--- src/rtl/ysyx_22050598_lsu_if.sv ---
// Data-memory port of the load/store stage: valid/ready request channel
// plus a valid-only response channel carrying read data or a write ack.
interface ysyx_22050598_lsu_if;
  logic        mem_req_valid;
  logic        mem_req_ready;
  logic        mem_req_we;
  logic [63:0] mem_req_addr;
  logic [63:0] mem_req_wdata;
  logic [7:0]  mem_req_wstrb;
  logic        mem_resp_valid;
  logic [63:0] mem_resp_rdata;

  modport master (
    output mem_req_valid, mem_req_we, mem_req_addr, mem_req_wdata, mem_req_wstrb,
    input  mem_req_ready, mem_resp_valid, mem_resp_rdata
  );

  modport slave (
    input  mem_req_valid, mem_req_we, mem_req_addr, mem_req_wdata, mem_req_wstrb,
    output mem_req_ready, mem_resp_valid, mem_resp_rdata
  );
endinterface

--- src/rtl/ysyx_22050598_lsu.sv ---
// Load/store stage: lane-aligns stores, extracts/extends loads, stalls the
// front end while an access is outstanding and aborts it after a timeout.
module ysyx_22050598_lsu #(
  parameter int unsigned TIMEOUT_CYCLES = 255
) (
  input  logic                       clk,
  input  logic                       rst,
  input  logic [63:0]                ls_alu_rd_ls_data,
  input  logic                       ls_alu_rd_data_en,
  input  logic                       ls_load_en,
  input  logic                       ls_store_en,
  input  logic [63:0]                ls_store_data,
  input  logic [1:0]                 ls_data_type,
  input  logic [4:0]                 ls_rd_idx,
  input  logic                       ls_load_unsigned,
  input  logic                       ls_inst_is_ebreak,
  ysyx_22050598_lsu_if.master        mem,
  output logic                       ls_stall,
  output logic                       ls_wb_valid,
  output logic                       ls_wb_en,
  output logic [4:0]                 ls_wb_rd_idx,
  output logic [63:0]                ls_wb_data,
  output logic                       ls_wb_ebreak,
  output logic                       ls_misalign,
  output logic                       ls_bus_err
);

  typedef enum logic [1:0] {
    S_IDLE = 2'd0,
    S_REQ  = 2'd1,
    S_WAIT = 2'd2
  } state_e;

  localparam logic [7:0] TIMEOUT_LAST = 8'(TIMEOUT_CYCLES - 32'd1);

  function automatic logic is_misaligned(input logic [1:0] dtype, input logic [2:0] a);
    logic m;
    case (dtype)
      2'b00:   m = 1'b0;
      2'b01:   m = a[0];
      2'b10:   m = |a[1:0];
      2'b11:   m = |a;
      default: m = 1'b0;
    endcase
    return m;
  endfunction

  function automatic logic [7:0] size_mask(input logic [1:0] dtype);
    logic [7:0] m;
    case (dtype)
      2'b00:   m = 8'h01;
      2'b01:   m = 8'h03;
      2'b10:   m = 8'h0F;
      2'b11:   m = 8'hFF;
      default: m = 8'h00;
    endcase
    return m;
  endfunction

  function automatic logic [63:0] load_extend(input logic [63:0] f, input logic [1:0] dtype,
                                              input logic uns);
    logic [63:0] r;
    case (dtype)
      2'b00:   r = {{56{~uns & f[7]}}, f[7:0]};
      2'b01:   r = {{48{~uns & f[15]}}, f[15:0]};
      2'b10:   r = {{32{~uns & f[31]}}, f[31:0]};
      2'b11:   r = f;
      default: r = 64'd0;
    endcase
    return r;
  endfunction

  state_e      state_q, state_d;
  logic [7:0]  cnt_q, cnt_d;
  logic [2:0]  sh_s;
  logic        is_load_s, mem_op_s, misalign_s;
  logic [63:0] field_s;
  logic        req_valid_s, stall_s, wb_valid_s, wb_en_s, misalign_out_s, bus_err_s;

  assign sh_s       = ls_alu_rd_ls_data[2:0];
  assign is_load_s  = ls_load_en & ~ls_store_en;
  assign mem_op_s   = ls_load_en | ls_store_en;
  assign misalign_s = is_misaligned(ls_data_type, sh_s);
  assign field_s    = mem.mem_resp_rdata >> {sh_s, 3'b000};

  assign mem.mem_req_we    = ls_store_en;
  assign mem.mem_req_addr  = {ls_alu_rd_ls_data[63:3], 3'b000};
  assign mem.mem_req_wdata = ls_store_data << {sh_s, 3'b000};
  assign mem.mem_req_wstrb = size_mask(ls_data_type) << sh_s;

  // Next-state, timeout counter and raw handshake/write-back qualifiers.
  always_comb begin
    state_d        = state_q;
    cnt_d          = cnt_q;
    req_valid_s    = 1'b0;
    stall_s        = 1'b0;
    wb_valid_s     = 1'b0;
    wb_en_s        = 1'b0;
    misalign_out_s = 1'b0;
    bus_err_s      = 1'b0;
    case (state_q)
      S_IDLE: begin
        if (!mem_op_s) begin
          wb_valid_s = 1'b1;
          wb_en_s    = ls_alu_rd_data_en & (ls_rd_idx != 5'd0);
        end else if (misalign_s) begin
          misalign_out_s = 1'b1;
          wb_valid_s     = 1'b1;
        end else begin
          req_valid_s = 1'b1;
          stall_s     = 1'b1;
          if (mem.mem_req_ready) begin
            state_d = S_WAIT;
            cnt_d   = 8'd0;
          end else begin
            state_d = S_REQ;
          end
        end
      end
      S_REQ: begin
        req_valid_s = 1'b1;
        stall_s     = 1'b1;
        if (mem.mem_req_ready) begin
          state_d = S_WAIT;
          cnt_d   = 8'd0;
        end else begin
          state_d = S_REQ;
        end
      end
      S_WAIT: begin
        // A response arriving in the timeout cycle still completes the access.
        if (mem.mem_resp_valid) begin
          wb_valid_s = 1'b1;
          wb_en_s    = is_load_s & (ls_rd_idx != 5'd0);
          state_d    = S_IDLE;
          cnt_d      = 8'd0;
        end else if (cnt_q == TIMEOUT_LAST) begin
          bus_err_s  = 1'b1;
          wb_valid_s = 1'b1;
          state_d    = S_IDLE;
          cnt_d      = 8'd0;
        end else begin
          stall_s = 1'b1;
          cnt_d   = cnt_q + 8'd1;
        end
      end
      default: begin
        state_d = S_IDLE;
        cnt_d   = 8'd0;
      end
    endcase
  end

  // State and timeout counter registers.
  always_ff @(posedge clk or negedge rst) begin
    if (!rst) begin
      state_q <= S_IDLE;
      cnt_q   <= 8'd0;
    end else begin
      state_q <= state_d;
      cnt_q   <= cnt_d;
    end
  end

  // Outputs are forced quiet while reset is held, independent of inputs.
  assign mem.mem_req_valid = req_valid_s & rst;
  assign ls_stall          = stall_s & rst;
  assign ls_wb_valid       = wb_valid_s & rst;
  assign ls_wb_en          = wb_en_s & rst;
  assign ls_misalign       = misalign_out_s & rst;
  assign ls_bus_err        = bus_err_s & rst;
  assign ls_wb_rd_idx      = ls_rd_idx;
  assign ls_wb_data        = is_load_s ? load_extend(field_s, ls_data_type, ls_load_unsigned)
                                       : ls_alu_rd_ls_data;
  assign ls_wb_ebreak      = ls_inst_is_ebreak & ls_wb_valid;

endmodule

--- src/flat_wrapper.sv ---
// flat-port wrapper written by rule: the top's interface ports become plain ports
module ysyx_22050598_lsu_flat 
#(
  parameter int unsigned TIMEOUT_CYCLES = 255
)
  (clk, rst, ls_alu_rd_ls_data, ls_alu_rd_data_en, ls_load_en, ls_store_en, ls_store_data, ls_data_type, ls_rd_idx, ls_load_unsigned, ls_inst_is_ebreak, ls_stall, ls_wb_valid, ls_wb_en, ls_wb_rd_idx, ls_wb_data, ls_wb_ebreak, ls_misalign, ls_bus_err, mem_mem_req_valid, mem_mem_req_we, mem_mem_req_addr, mem_mem_req_wdata, mem_mem_req_wstrb, mem_mem_req_ready, mem_mem_resp_valid, mem_mem_resp_rdata);
  ysyx_22050598_lsu_if mem_i ();
  input  logic clk;
  input  logic rst;
  input  logic [63:0] ls_alu_rd_ls_data;
  input  logic ls_alu_rd_data_en;
  input  logic ls_load_en;
  input  logic ls_store_en;
  input  logic [63:0] ls_store_data;
  input  logic [1:0] ls_data_type;
  input  logic [4:0] ls_rd_idx;
  input  logic ls_load_unsigned;
  input  logic ls_inst_is_ebreak;
  output logic ls_stall;
  output logic ls_wb_valid;
  output logic ls_wb_en;
  output logic [4:0] ls_wb_rd_idx;
  output logic [63:0] ls_wb_data;
  output logic ls_wb_ebreak;
  output logic ls_misalign;
  output logic ls_bus_err;
  output wire logic [$bits(mem_i.mem_req_valid)-1:0] mem_mem_req_valid;
  output wire logic [$bits(mem_i.mem_req_we)-1:0] mem_mem_req_we;
  output wire logic [$bits(mem_i.mem_req_addr)-1:0] mem_mem_req_addr;
  output wire logic [$bits(mem_i.mem_req_wdata)-1:0] mem_mem_req_wdata;
  output wire logic [$bits(mem_i.mem_req_wstrb)-1:0] mem_mem_req_wstrb;
  input wire logic [$bits(mem_i.mem_req_ready)-1:0] mem_mem_req_ready;
  input wire logic [$bits(mem_i.mem_resp_valid)-1:0] mem_mem_resp_valid;
  input wire logic [$bits(mem_i.mem_resp_rdata)-1:0] mem_mem_resp_rdata;
  assign mem_mem_req_valid = mem_i.mem_req_valid;
  assign mem_mem_req_we = mem_i.mem_req_we;
  assign mem_mem_req_addr = mem_i.mem_req_addr;
  assign mem_mem_req_wdata = mem_i.mem_req_wdata;
  assign mem_mem_req_wstrb = mem_i.mem_req_wstrb;
  assign mem_i.mem_req_ready = mem_mem_req_ready;
  assign mem_i.mem_resp_valid = mem_mem_resp_valid;
  assign mem_i.mem_resp_rdata = mem_mem_resp_rdata;
  ysyx_22050598_lsu #(.TIMEOUT_CYCLES(TIMEOUT_CYCLES)) u_core (.clk(clk), .rst(rst), .ls_alu_rd_ls_data(ls_alu_rd_ls_data), .ls_alu_rd_data_en(ls_alu_rd_data_en), .ls_load_en(ls_load_en), .ls_store_en(ls_store_en), .ls_store_data(ls_store_data), .ls_data_type(ls_data_type), .ls_rd_idx(ls_rd_idx), .ls_load_unsigned(ls_load_unsigned), .ls_inst_is_ebreak(ls_inst_is_ebreak), .mem(mem_i), .ls_stall(ls_stall), .ls_wb_valid(ls_wb_valid), .ls_wb_en(ls_wb_en), .ls_wb_rd_idx(ls_wb_rd_idx), .ls_wb_data(ls_wb_data), .ls_wb_ebreak(ls_wb_ebreak), .ls_misalign(ls_misalign), .ls_bus_err(ls_bus_err));
endmodule
--- config.mk ---
export PLATFORM = asap7
export DESIGN_NAME = ysyx_22050598_lsu_flat
export DESIGN_NICKNAME = d
export VERILOG_FILES = /design/src/rtl/ysyx_22050598_lsu_if.sv /design/src/rtl/ysyx_22050598_lsu.sv /design/src/flat_wrapper.sv
export SDC_FILE = /design/constraint.sdc
export NUM_CORES = 1
export LEC_CHECK = 0
export CAP_MARGIN = 20
export CELL_PAD_IN_SITES_DETAIL_PLACEMENT = 0
export CELL_PAD_IN_SITES_GLOBAL_PLACEMENT = 1
export CORE_UTILIZATION = 41
export CORNER = WC
export DETAILED_ROUTE_END_ITERATION = 8
export DONT_BUFFER_PORTS = 1
export PLACE_DENSITY_LB_ADDON = 0.05
export SYNTH_ARGS = -nofsm -noshare
export SYNTH_HDL_FRONTEND = slang
export SYNTH_SLANG_ARGS = --single-unit
--- constraint.sdc ---
# times in ps, capacitances in fF
create_clock -name clk -period 405 [get_ports clk]
set_clock_uncertainty 15 [all_clocks]
set_input_delay 60.75 -clock clk [delete_from_list [all_inputs] [get_ports clk]]
set_output_delay 60.75 -clock clk [all_outputs]
set_load 0.5 [all_outputs]
==> key figures, run 1 <==
Run status
  – Status: finished with violations
  – Failing checks: negative setup slack

Placement
  – Routability cong.: 0.578
  – Pre-CTS WS: -67.6 ps
  – Final HPWL DP: 2.57 mm
  – PortBufs: 0
  – Placed Area: 95.3 µm²

Die
  – Boundary pin count: 421
  – Die Area: 303 µm²
  – Die height: 17.4 µm
  – Die W: 17.4 µm
  – Core area: 233 µm²
  – Rows: 56
  – Starting Density: 41.9%

Synthesis
  – Sequential cell area fraction in the yosys report: 3.89%
  – Top-area cell type share of the netlist area: 14.7%
  – Share of flip-flops with an asynchronous set or reset: 100%
  – Main combinational cell family by area after synthesis: compound AO/OA/AOI/OAI gates
  – Average size of a mapped cell: 0.0959 µm²
  – Post-synthesis compound-gate area fraction: 49.1%
  – Ys flop type: DFFASRHQNx1
  – Dominant cell type by area after synthesis: AO21x1
  – Synth top cells by count: AO21x1 (164), BUFx2 (164), AND2x2 (155), OA211x2 (68), INVx1 (62)
  – Register bit total from synthesis: 10
  – Synth unique cells: 35
  – Xor and xnor fraction of the mapped netlist area: 0%
  – Cell area after synthesis: 97.5 µm²
  – Syn Inst Count: 1,016
  – Synth top area cells: AO21x1 (15%), AND2x2 (14%), BUFx2 (12%)
  – Simple-Gate Fraction of Synth Area: 30.3%
  – Adder-Cell Fraction of Synth Area: 0%
  – Yosys synthesis warning count: 1

Global route
  – GR Util M3: 26.7%
  – Pin count of the biggest net entering global routing: 150
  – Global Route Usage Sum: 13.1%
  – Grt ovf: 0
  – M2 Use GR: 24.8%
  – M4 GRT Util: 7.99%
  – Number of global-route vias before repair: 8,925
  – First-pass GRT wire length: 5.04 mm
  – Gr busiest metal: M3

Power and ir drop
  – Pwr/cell area: 2360 nW/µm²
  – Static leakage power: 1200 nW
  – Peak supply drop: 987 µV
  – Power after layout: 241 µW

Clocking
  – Clk pin slew, worst setup/hold paths: 23 ps
  – H-tree levels: 1
  – Number of buffers created by CTS: 3
  – CTS tree: done
  – Root Buffer Master: BUFx4
  – Clk buf depth: 2
  – Clk Latency, worst-skew pair: 68 ps
  – Clock sinks: 10

Routing
  – Vias: 9,493
  – Residual DRC count: 0
  – DR vias/cell: 8.81
  – DRT Wirelength: 3.53 mm
  – First-pass DRT Iterations: 4
  – DRT iter0 DRCs: 257
  – Avg WL per Cell: 3.27 µm
  – Post-route ant nets: 0

Setup path
  – Critical Path Sink Type: output pin
  – CP max stage cell: OR4x2
  – Startpoint types: input pin
  – CP Cell Sequence: AND2x4 -> AOI21x1 -> AO32x1 -> NOR3x1 -> OR4x2 -> BUFx12f -> OA22x2
  – Slowest Stage Delay on Critical Path: 80 ps
  – Critical path start-end classification: in -> out
  – CP Max Fanout: 131
  – CP required: 329 ps
  – WP data arrival: 400 ps
  – Crit Reg-Reg Startpoint: u_core.cnt_q[6]
  – Origin of the worst setup path: ls_alu_rd_ls_data[1]

Finish
  – Area grow syn2layout: 4.83%
  – Nets: 1,175
  – Filler cells: 1,298
  – Share of cells above drive strength 1: 48.3%
  – Fin area: 102 µm²
  – Ant diodes: 0
  – Final core utilization: 43.9%

STA
  – Slew @ Worst Pin: 196 ps
  – Fmax: 2.10 GHz
  – WHS: 6.83 ps
  – Final setup viols: 88
  – Tmin final: 475 ps
  – Rel. slew slack: 38.8%
  – Final WS setup: -70.3 ps
  – Slew Viols, Final: 0
  – Final Hold Vio Count: 0
  – Final Cycle Share: 117%
  – RSZ-0062 raised after global routing: yes

Min path
  – Hold wc startpoint: mem_mem_req_ready
  – Class of the worst hold path: in -> reg

Job
  – Max-Cap Viols: 0
==> kinds of logic (layout without fill, tap and decap cells) <==
kind of cell / Yosys count / count (layout)
AOI/OAI and AO/OA: 432 / 432
DFF: 10 / 10
buffers and inverters: 240 / 178
and+or+nand+nor: 332 / 333
other: 2 / 13
==> worst max-delay path: cells and delay by family <==
kind | cells | cell delay (ps)
buffers and inverters | 1 | 37
and+or+nand+nor | 3 | 151
AOI/OAI and AO/OA | 3 | 121
==> stage by stage <==
stage,cells,setup TNS [ps]
global route,1078,-4436
CTS,1069,-3014
floorplan,1027,-995
detailed placement,1049,-5645
finish,1078,-3805
global placement,1049,-5274
==> metal layers <==
layer  vias up  wire [µm]
M1        3396          -
M2        4943       1090
M3         860       1630
M4         292        544
M5           2        263
M6           0          0
M7           -          0
==> cell usage in the layout, fill, tap and decap left out, types with 7 or more instances in the layout <==
| cell | instances |
|---|---|
| AND2x2 | 143 |
| AND2x4 | 14 |
| AND3x1 | 16 |
| AO21x1 | 164 |
| AO22x1 | 25 |
| AO32x1 | 21 |
| AOI211x1 | 9 |
| AOI21x1 | 27 |
| BUFx12f | 7 |
| BUFx2 | 62 |
| BUFx3 | 21 |
| BUFx6f | 11 |
| DFFASRHQNx1 | 10 |
| INVx1 | 60 |
| NAND2x1 | 60 |
| NOR2x1 | 30 |
| OA211x2 | 68 |
| OA21x2 | 30 |
| OA22x2 | 56 |
| OAI21x1 | 28 |
| OR2x2 | 30 |
| OR3x1 | 24 |
| TIEHIx1 | 10 |
==> state kept, by name, summed over array words and instances (netlist names) <==
name / flops
u_core.cnt_q: 8
u_core.state_q: 2
==> worst paths after layout <==
check / to / slack, ps / depth (start not counted)
worst max-delay path: ls_wb_data[33] / -70 / 7
worst min-delay path: u_core.state_q[0] / 7 / 3
worst max register to register: u_core.cnt_q[4] / -24 / 7
worst min register to register: u_core.cnt_q[7] / 87 / 2
max in group asynchronous: u_core.cnt_q[7] / 330 / 3
min in group asynchronous: u_core.state_q[0] / 23 / 3
==> what timing repair did <==
item,in CTS,in global routing
gates resized for setup,67,37
endpoints found under the setup margin,131,105
setup buffers,7,9
pin swaps,26,23
hold buffers,3,1
cloned,7,2
hold endpoints to repair,12,6
==> where the power goes <==
| part | total, mW | switching [mW] | internal, mW |
|---|---|---|---|
| combinational | 0.198 | 0.0834 | 0.113 |
| clock | 0.0251 | 0.00823 | 0.0168 |
| sequential | 0.0181 | 0.00160 | 0.0165 |
==> final cells by class <==
cell class / instances / area (µm²) / share of cell area, %
Timing Repair inverter: 1 / 0.190 / 0.186
Sequential cell: 10 / 3.79 / 3.71
Tap cell: 112 / 3.27 / 3.20
Tie cell: 13 / 0.569 / 0.557
Multi-Input combinational cell: 765 / 78.6 / 76.9
Timing Repair Buffer: 109 / 11.3 / 11.0
Inverter: 64 / 3.99 / 3.91
Clock buffer: 4 / 0.481 / 0.471
Power figures use the tool's default switching activity.
==> run 2, diff against run 1 <==
CTS_BUF_LIST = BUFx4_ASAP7_75t_R   (was not set)
SETUP_SLACK_MARGIN = 2.0   (was not set)
==> run 2 against run 1 <==
Net effect: the flow still finishes with violations (negative setup slack); first-iteration DRC count is 35% lower; non-clock buffer count fell by 9; routed wire length up 0.34%; largest cell class unchanged; combinational power barely moved; critical path type unchanged; worst hold slack got worse by 5.4 ps; largest power group unchanged; design area shrank 0.88%; global-route usage down 0.24 points; clock-buffer cell count down 1.
==> key figures, run 2 (same netlist as run 1, synthesis figures left out) <==
Clocking
  – Clock sinks: 10
  – Clk pin slew, worst setup/hold paths: 24 ps
  – Clk Latency, worst-skew pair: 68 ps
  – Number of buffers created by CTS: 3
  – H-tree levels: 1
  – Clk buf depth: 2
  – Root Buffer Master: BUFx4
  – CTS tree: done

STA
  – Final setup viols: 91
  – Slew @ Worst Pin: 319 ps
  – Final WS setup: -95.9 ps
  – Slew Viols, Final: 0
  – Fmax: 2.00 GHz
  – Final Cycle Share: 124%
  – Final Hold Vio Count: 0
  – WHS: 1.39 ps
  – Rel. slew slack: 0.442%
  – Tmin final: 501 ps
  – RSZ-0062 raised after global routing: yes
  – TNS Setup: -5613 ps

Setup path
  – CP required: 329 ps
  – Critical Path Sink Type: output pin
  – Reg2reg end: u_core.cnt_q[2]
  – Critical path start-end classification: in -> out
  – WP data arrival: 425 ps
  – Reg2Reg Depth: 7
  – Startpoint types: input pin
  – R2R setup slack: -12 ps
  – CP Max Fanout: 131
  – Crit Reg-Reg Startpoint: u_core.cnt_q[5]
  – Origin of the worst setup path: ls_alu_rd_ls_data[1]

Global route
  – Pin count of the biggest net entering global routing: 150
  – Global Route Usage Sum: 12.9%
  – First-pass GRT wire length: 4.94 mm
  – Grt ovf: 0
  – Number of global-route vias before repair: 8,665

Routing
  – Length of routed M4 wiring: 538 µm
  – Residual DRC count: 0
  – First-pass DRT Iterations: 4
  – Post-route ant nets: 0
  – Wl on M2: 1.08 mm
  – DR vias/cell: 8.92
  – DRT iter0 DRCs: 167
  – Avg WL per Cell: 3.32 µm
  – Vias: 9,531
  – DRT Wirelength: 3.54 mm
  – WL M3: 1.67 mm

Finish
  – Most frequent cells in the layout: AO21x1 (164), AND2x2 (149), OA211x2 (68)
  – Largest regs: u_core.cnt_q (8), u_core.state_q (2)
  – Nets: 1,165
  – Largest Register: u_core.cnt_q
  – Ant diodes: 0
  – Filler cells: 1,308
  – Finished Layout Cells: 1,068
  – Max reg flops: 8
  – Commonest non-fill, non-tap cell in the layout: AO21x1
  – Area grow syn2layout: 3.90%
  – Share of cells above drive strength 1: 48.0%

Die
  – Die Area: 303 µm²
  – Die height: 17.4 µm
  – Boundary pin count: 421
  – Core area: 233 µm²
  – Die W: 17.4 µm
  – Starting Density: 41.9%
  – Rows: 56

Placement
  – Final HPWL DP: 2.60 mm
  – PortBufs: 0
  – Pre-CTS WS: -67.1 ps
  – DP Cell Count: 1,040
  – Routability cong.: 0.583

Job
  – Max-Cap Viols: 0

Power and ir drop
  – Power after layout: 234 µW
  – Static leakage power: 1200 nW
  – Reg power frac: 7.6%
  – Sw frac: 40.0%
  – Part of the power in combinational logic: 84.1%
  – Clk pwr share: 8.3%
  – Peak supply drop: 1070 µV
  – Internal: 139 µW
  – Switching pwr: 93.6 µW
  – Pwr/cell area: 2310 nW/µm²

Run status
  – Status: finished with violations
  – Failing checks: negative setup slack

Min path
  – Class of the worst hold path: in -> async
run 2: how the worst max path moves through the flow:
stage,end,depth (start not counted)
6_report,ls_wb_data[63],7
5_1_grt,ls_wb_data[55],7
4_1_cts,ls_wb_ebreak,6
3_5_place_dp,ls_wb_data[33],7
3_3_place_gp,ls_wb_data[33],7
2_1_floorplan,ls_wb_data[33],7
run 2: metrics by stage:
| step | instance area (µm²) | util, % |
|---|---|---|
| after floorplan | 99.0 | - |
| after global placement | 94.8 | 40.7 |
| after detailed placement | 94.8 | 40.7 |
| after CTS | 98.3 | 42.2 |
| after global routing | 101 | 43.5 |
| final | 101 | 43.5 |
run 2: routing by layer:
metal	track usage, %	vias to the layer above	share of wire [%]
M2	23.9	5041	30
M7	0	-	0
M6	0	0	0
M5	4.59	2	7.1
M1	-	3376	-
M4	7.69	292	15
M3	26.8	820	47
run 2: power groups by stage:
stage | logic [mW] | registers (mW) | clock network (mW)
6_report | 0.197 | 0.0179 | 0.0194
5_1_grt | 0.205 | 0.0180 | 0.0207
4_1_cts | 0.190 | 0.0179 | 0.0198
3_5_place_dp | 0.182 | 0.0183 | 0
3_3_place_gp | 0.181 | 0.0183 | 0
2_1_floorplan | 0.182 | 0.0195 | 0
run 2: area by class of cell:
type	count	area [µm²]	area share, %
timing repair buffer	100	11.1	11.0
clock buffer	3	0.306	0.302
inverter	64	3.88	3.83
sequential	10	3.79	3.74
tie	13	0.569	0.561
clock inverter	1	0.0583	0.0576
multi-input combinational	765	78.3	77.3
tap	112	3.27	3.22
run 2: timing repair:
action	in CTS	in global routing
hold buffers	3	0
setup buffers	5	10
setup endpoints to repair	126	120
gates resized for setup	62	39
pin swaps	20	23
gates cloned	4	4
hold endpoints to repair	12	0
run 2: critical path, cell delays in order:
cell	delay [ps]
AND2x4	53
AOI21x1	25
AO32x1	50
NOR3x1	27
OR4x2	86
BUFx6f	44
OA22x2	42
==> run 3, diff against run 2 <==
RECOVER_POWER = 100   (was not set)
==> run 3 against run 2 <==
Net effect: the flow still finishes with violations (negative setup slack); worst setup slack better by 29 ps; global-route usage did not move; clock power barely moved; clock-buffer cell count did not move; critical path type is now reg -> out; cell count is the same; via count shrank 0.79%; sequential power barely moved; first-iteration DRC count fell by 4.8%; register-to-register slack about the same; power shrank 1.1%; design area is 0.92% lower.
==> key figures, run 3 (same netlist as run 1, synthesis figures left out) <==
Run status
  – Status: finished with violations
  – Failing checks: negative setup slack

STA
  – RSZ-0062 raised after global routing: yes
  – Slew @ Worst Pin: 176 ps
  – Final WS setup: -66.8 ps
  – Final setup viols: 81
  – Final Hold Vio Count: 0
  – Fmax: 2.12 GHz
  – Slew Viols, Final: 0
  – Final Cycle Share: 116%
  – Rel. slew slack: 45.0%
  – Tmin final: 472 ps

Setup path
  – R2R setup slack: -12 ps
  – Reg2Reg Depth: 7
  – Critical Path Sink Type: output pin
  – WP data arrival: 396 ps
  – Delay-heaviest family, CP: simple AND/OR/NAND/NOR gates
  – CP Cell Sequence: NOR2x1 -> AND5x1 -> BUFx3 -> OA211x2 -> OR2x2 -> AND3x1
  – CP Max Fanout: 2
  – Crit Reg-Reg Startpoint: u_core.cnt_q[5]
  – CP required: 329 ps
  – CP max stage cell: DFFASRHQNx1
  – Critical path start-end classification: reg -> out
  – Crit path buffers/inverters: 1
  – Startpoint types: flop
  – Reg2reg end: u_core.cnt_q[2]
  – Slowest Stage Delay on Critical Path: 99 ps

Clocking
  – H-tree levels: 1
  – Clk Latency, worst-skew pair: 68 ps
  – Clk buf depth: 2
  – CTS tree: done
  – Number of buffers created by CTS: 3
  – Clock sinks: 10
  – Root Buffer Master: BUFx4
  – Clk pin slew, worst setup/hold paths: 24 ps

Global route
  – Grt ovf: 0
  – Pin count of the biggest net entering global routing: 150
  – First-pass GRT wire length: 4.94 mm
  – Global Route Usage Sum: 12.9%
  – Number of global-route vias before repair: 8,665

Routing
  – DR vias/cell: 8.85
  – DRT Wirelength: 3.54 mm
  – DRT iter0 DRCs: 159
  – Residual DRC count: 0
  – Vias: 9,456
  – Avg WL per Cell: 3.31 µm
  – First-pass DRT Iterations: 4
  – Post-route ant nets: 0

Placement
  – Final HPWL DP: 2.60 mm
  – Pre-CTS WS: -67.1 ps
  – Routability cong.: 0.583
  – PortBufs: 0
  – Placed Area: 94.8 µm²

Min path
  – Class of the worst hold path: in -> async

Power and ir drop
  – Clk pwr share: 8.4%
  – Static leakage power: 1180 nW
  – Peak supply drop: 1070 µV
  – Reg power frac: 7.7%
  – Part of the power in combinational logic: 83.9%
  – Internal: 137 µW
  – Pwr/cell area: 2310 nW/µm²
  – Switching pwr: 93.3 µW
  – Sw frac: 40.3%

Die
  – Rows: 56
  – Die height: 17.4 µm
  – Starting Density: 41.9%
  – Boundary pin count: 421
  – Die Area: 303 µm²
  – Core area: 233 µm²
  – Die W: 17.4 µm

Finish
  – Most frequent cells in the layout: AO21x1 (164), AND2x2 (149), OA211x2 (68)
  – Commonest non-fill, non-tap cell in the layout: AO21x1
  – Final core utilization: 43.1%
  – Fin area: 100 µm²
  – Largest Register: u_core.cnt_q
  – Largest regs: u_core.cnt_q (8), u_core.state_q (2)
  – Nets: 1,165
  – Max reg flops: 8
  – Area grow syn2layout: 2.95%
  – Ant diodes: 0
  – Share of cells above drive strength 1: 48.0%

Job
  – Max-Cap Viols: 0
[run 3: layer usage]
layer  wire [µm]  part of all wire (%)  vias to the layer above  track usage (%)
M2          1060                    30                     4956             23.9
M4           544                    15                      302             7.69
M5           250                   7.1                        2             4.59
M6             0                     0                        0                0
M3          1680                    48                      820             26.8
M1             -                     -                     3376                -
M7             0                     0                        -                0
[run 3: power groups by stage]
stage	clock network (mW)	registers, mW	logic [mW]
finish	0.0194	0.0178	0.194
global route	0.0207	0.0180	0.203
CTS	0.0198	0.0179	0.190
detailed placement	0	0.0183	0.182
global placement	0	0.0183	0.181
floorplan	0	0.0195	0.182
[run 3: cell type report]
| type | count | area (µm²) |
|---|---|---|
| well taps | 112 | 3.27 |
| fillers | 1311 | 132 |
| inverters | 64 | 3.44 |
| clock inverters | 1 | 0.0583 |
| multi-input cells | 765 | 78.3 |
| repair buffers | 100 | 10.6 |
| flip-flops and latches | 10 | 3.79 |
| tie cells | 13 | 0.569 |
| clock buffers | 3 | 0.306 |
[run 3: worst register-to-register path: cells and delay by family (launching register included)]
kind                   cells  stage delay (ps)
AOI/OAI and AO/OA          2               58
buffers and inverters      2               74
DFF                        1               92
and+or+nand+nor            3              148
[run 3: repair_timing]
action                     in CTS  in global routing
setup endpoints to repair     126                120
pin swaps                      20                 23
hold endpoints to repair       12                  0
gates cloned                    4                  4
gates resized for setup        62                 39
hold buffers                    3                  0
setup buffers                   5                 10
[run 3: worst max-delay path by stage]
stage / end / start / cells after the start
after global routing: ls_wb_ebreak / u_core.cnt_q[6] / 6
final: ls_wb_ebreak / u_core.cnt_q[6] / 6
after detailed placement: ls_wb_data[33] / ls_alu_rd_ls_data[1] / 7
after CTS: ls_wb_ebreak / u_core.cnt_q[6] / 6
after global placement: ls_wb_data[33] / ls_alu_rd_ls_data[0] / 7
after floorplan: ls_wb_data[33] / ls_alu_rd_ls_data[1] / 7
[run 3: per-stage QoR]
step / instances / total power [mW] / hold slack (ps) / TNS [ps]
after floorplan: 1027 / 0.202 / 17.5 / -995
after global placement: 1040 / 0.199 / 17.9 / -4516
after detailed placement: 1040 / 0.200 / 17.9 / -5347
after CTS: 1055 / 0.227 / 0.332 / -2768
after global routing: 1068 / 0.242 / 2.41 / -4373
final: 1068 / 0.232 / 1.44 / -3442
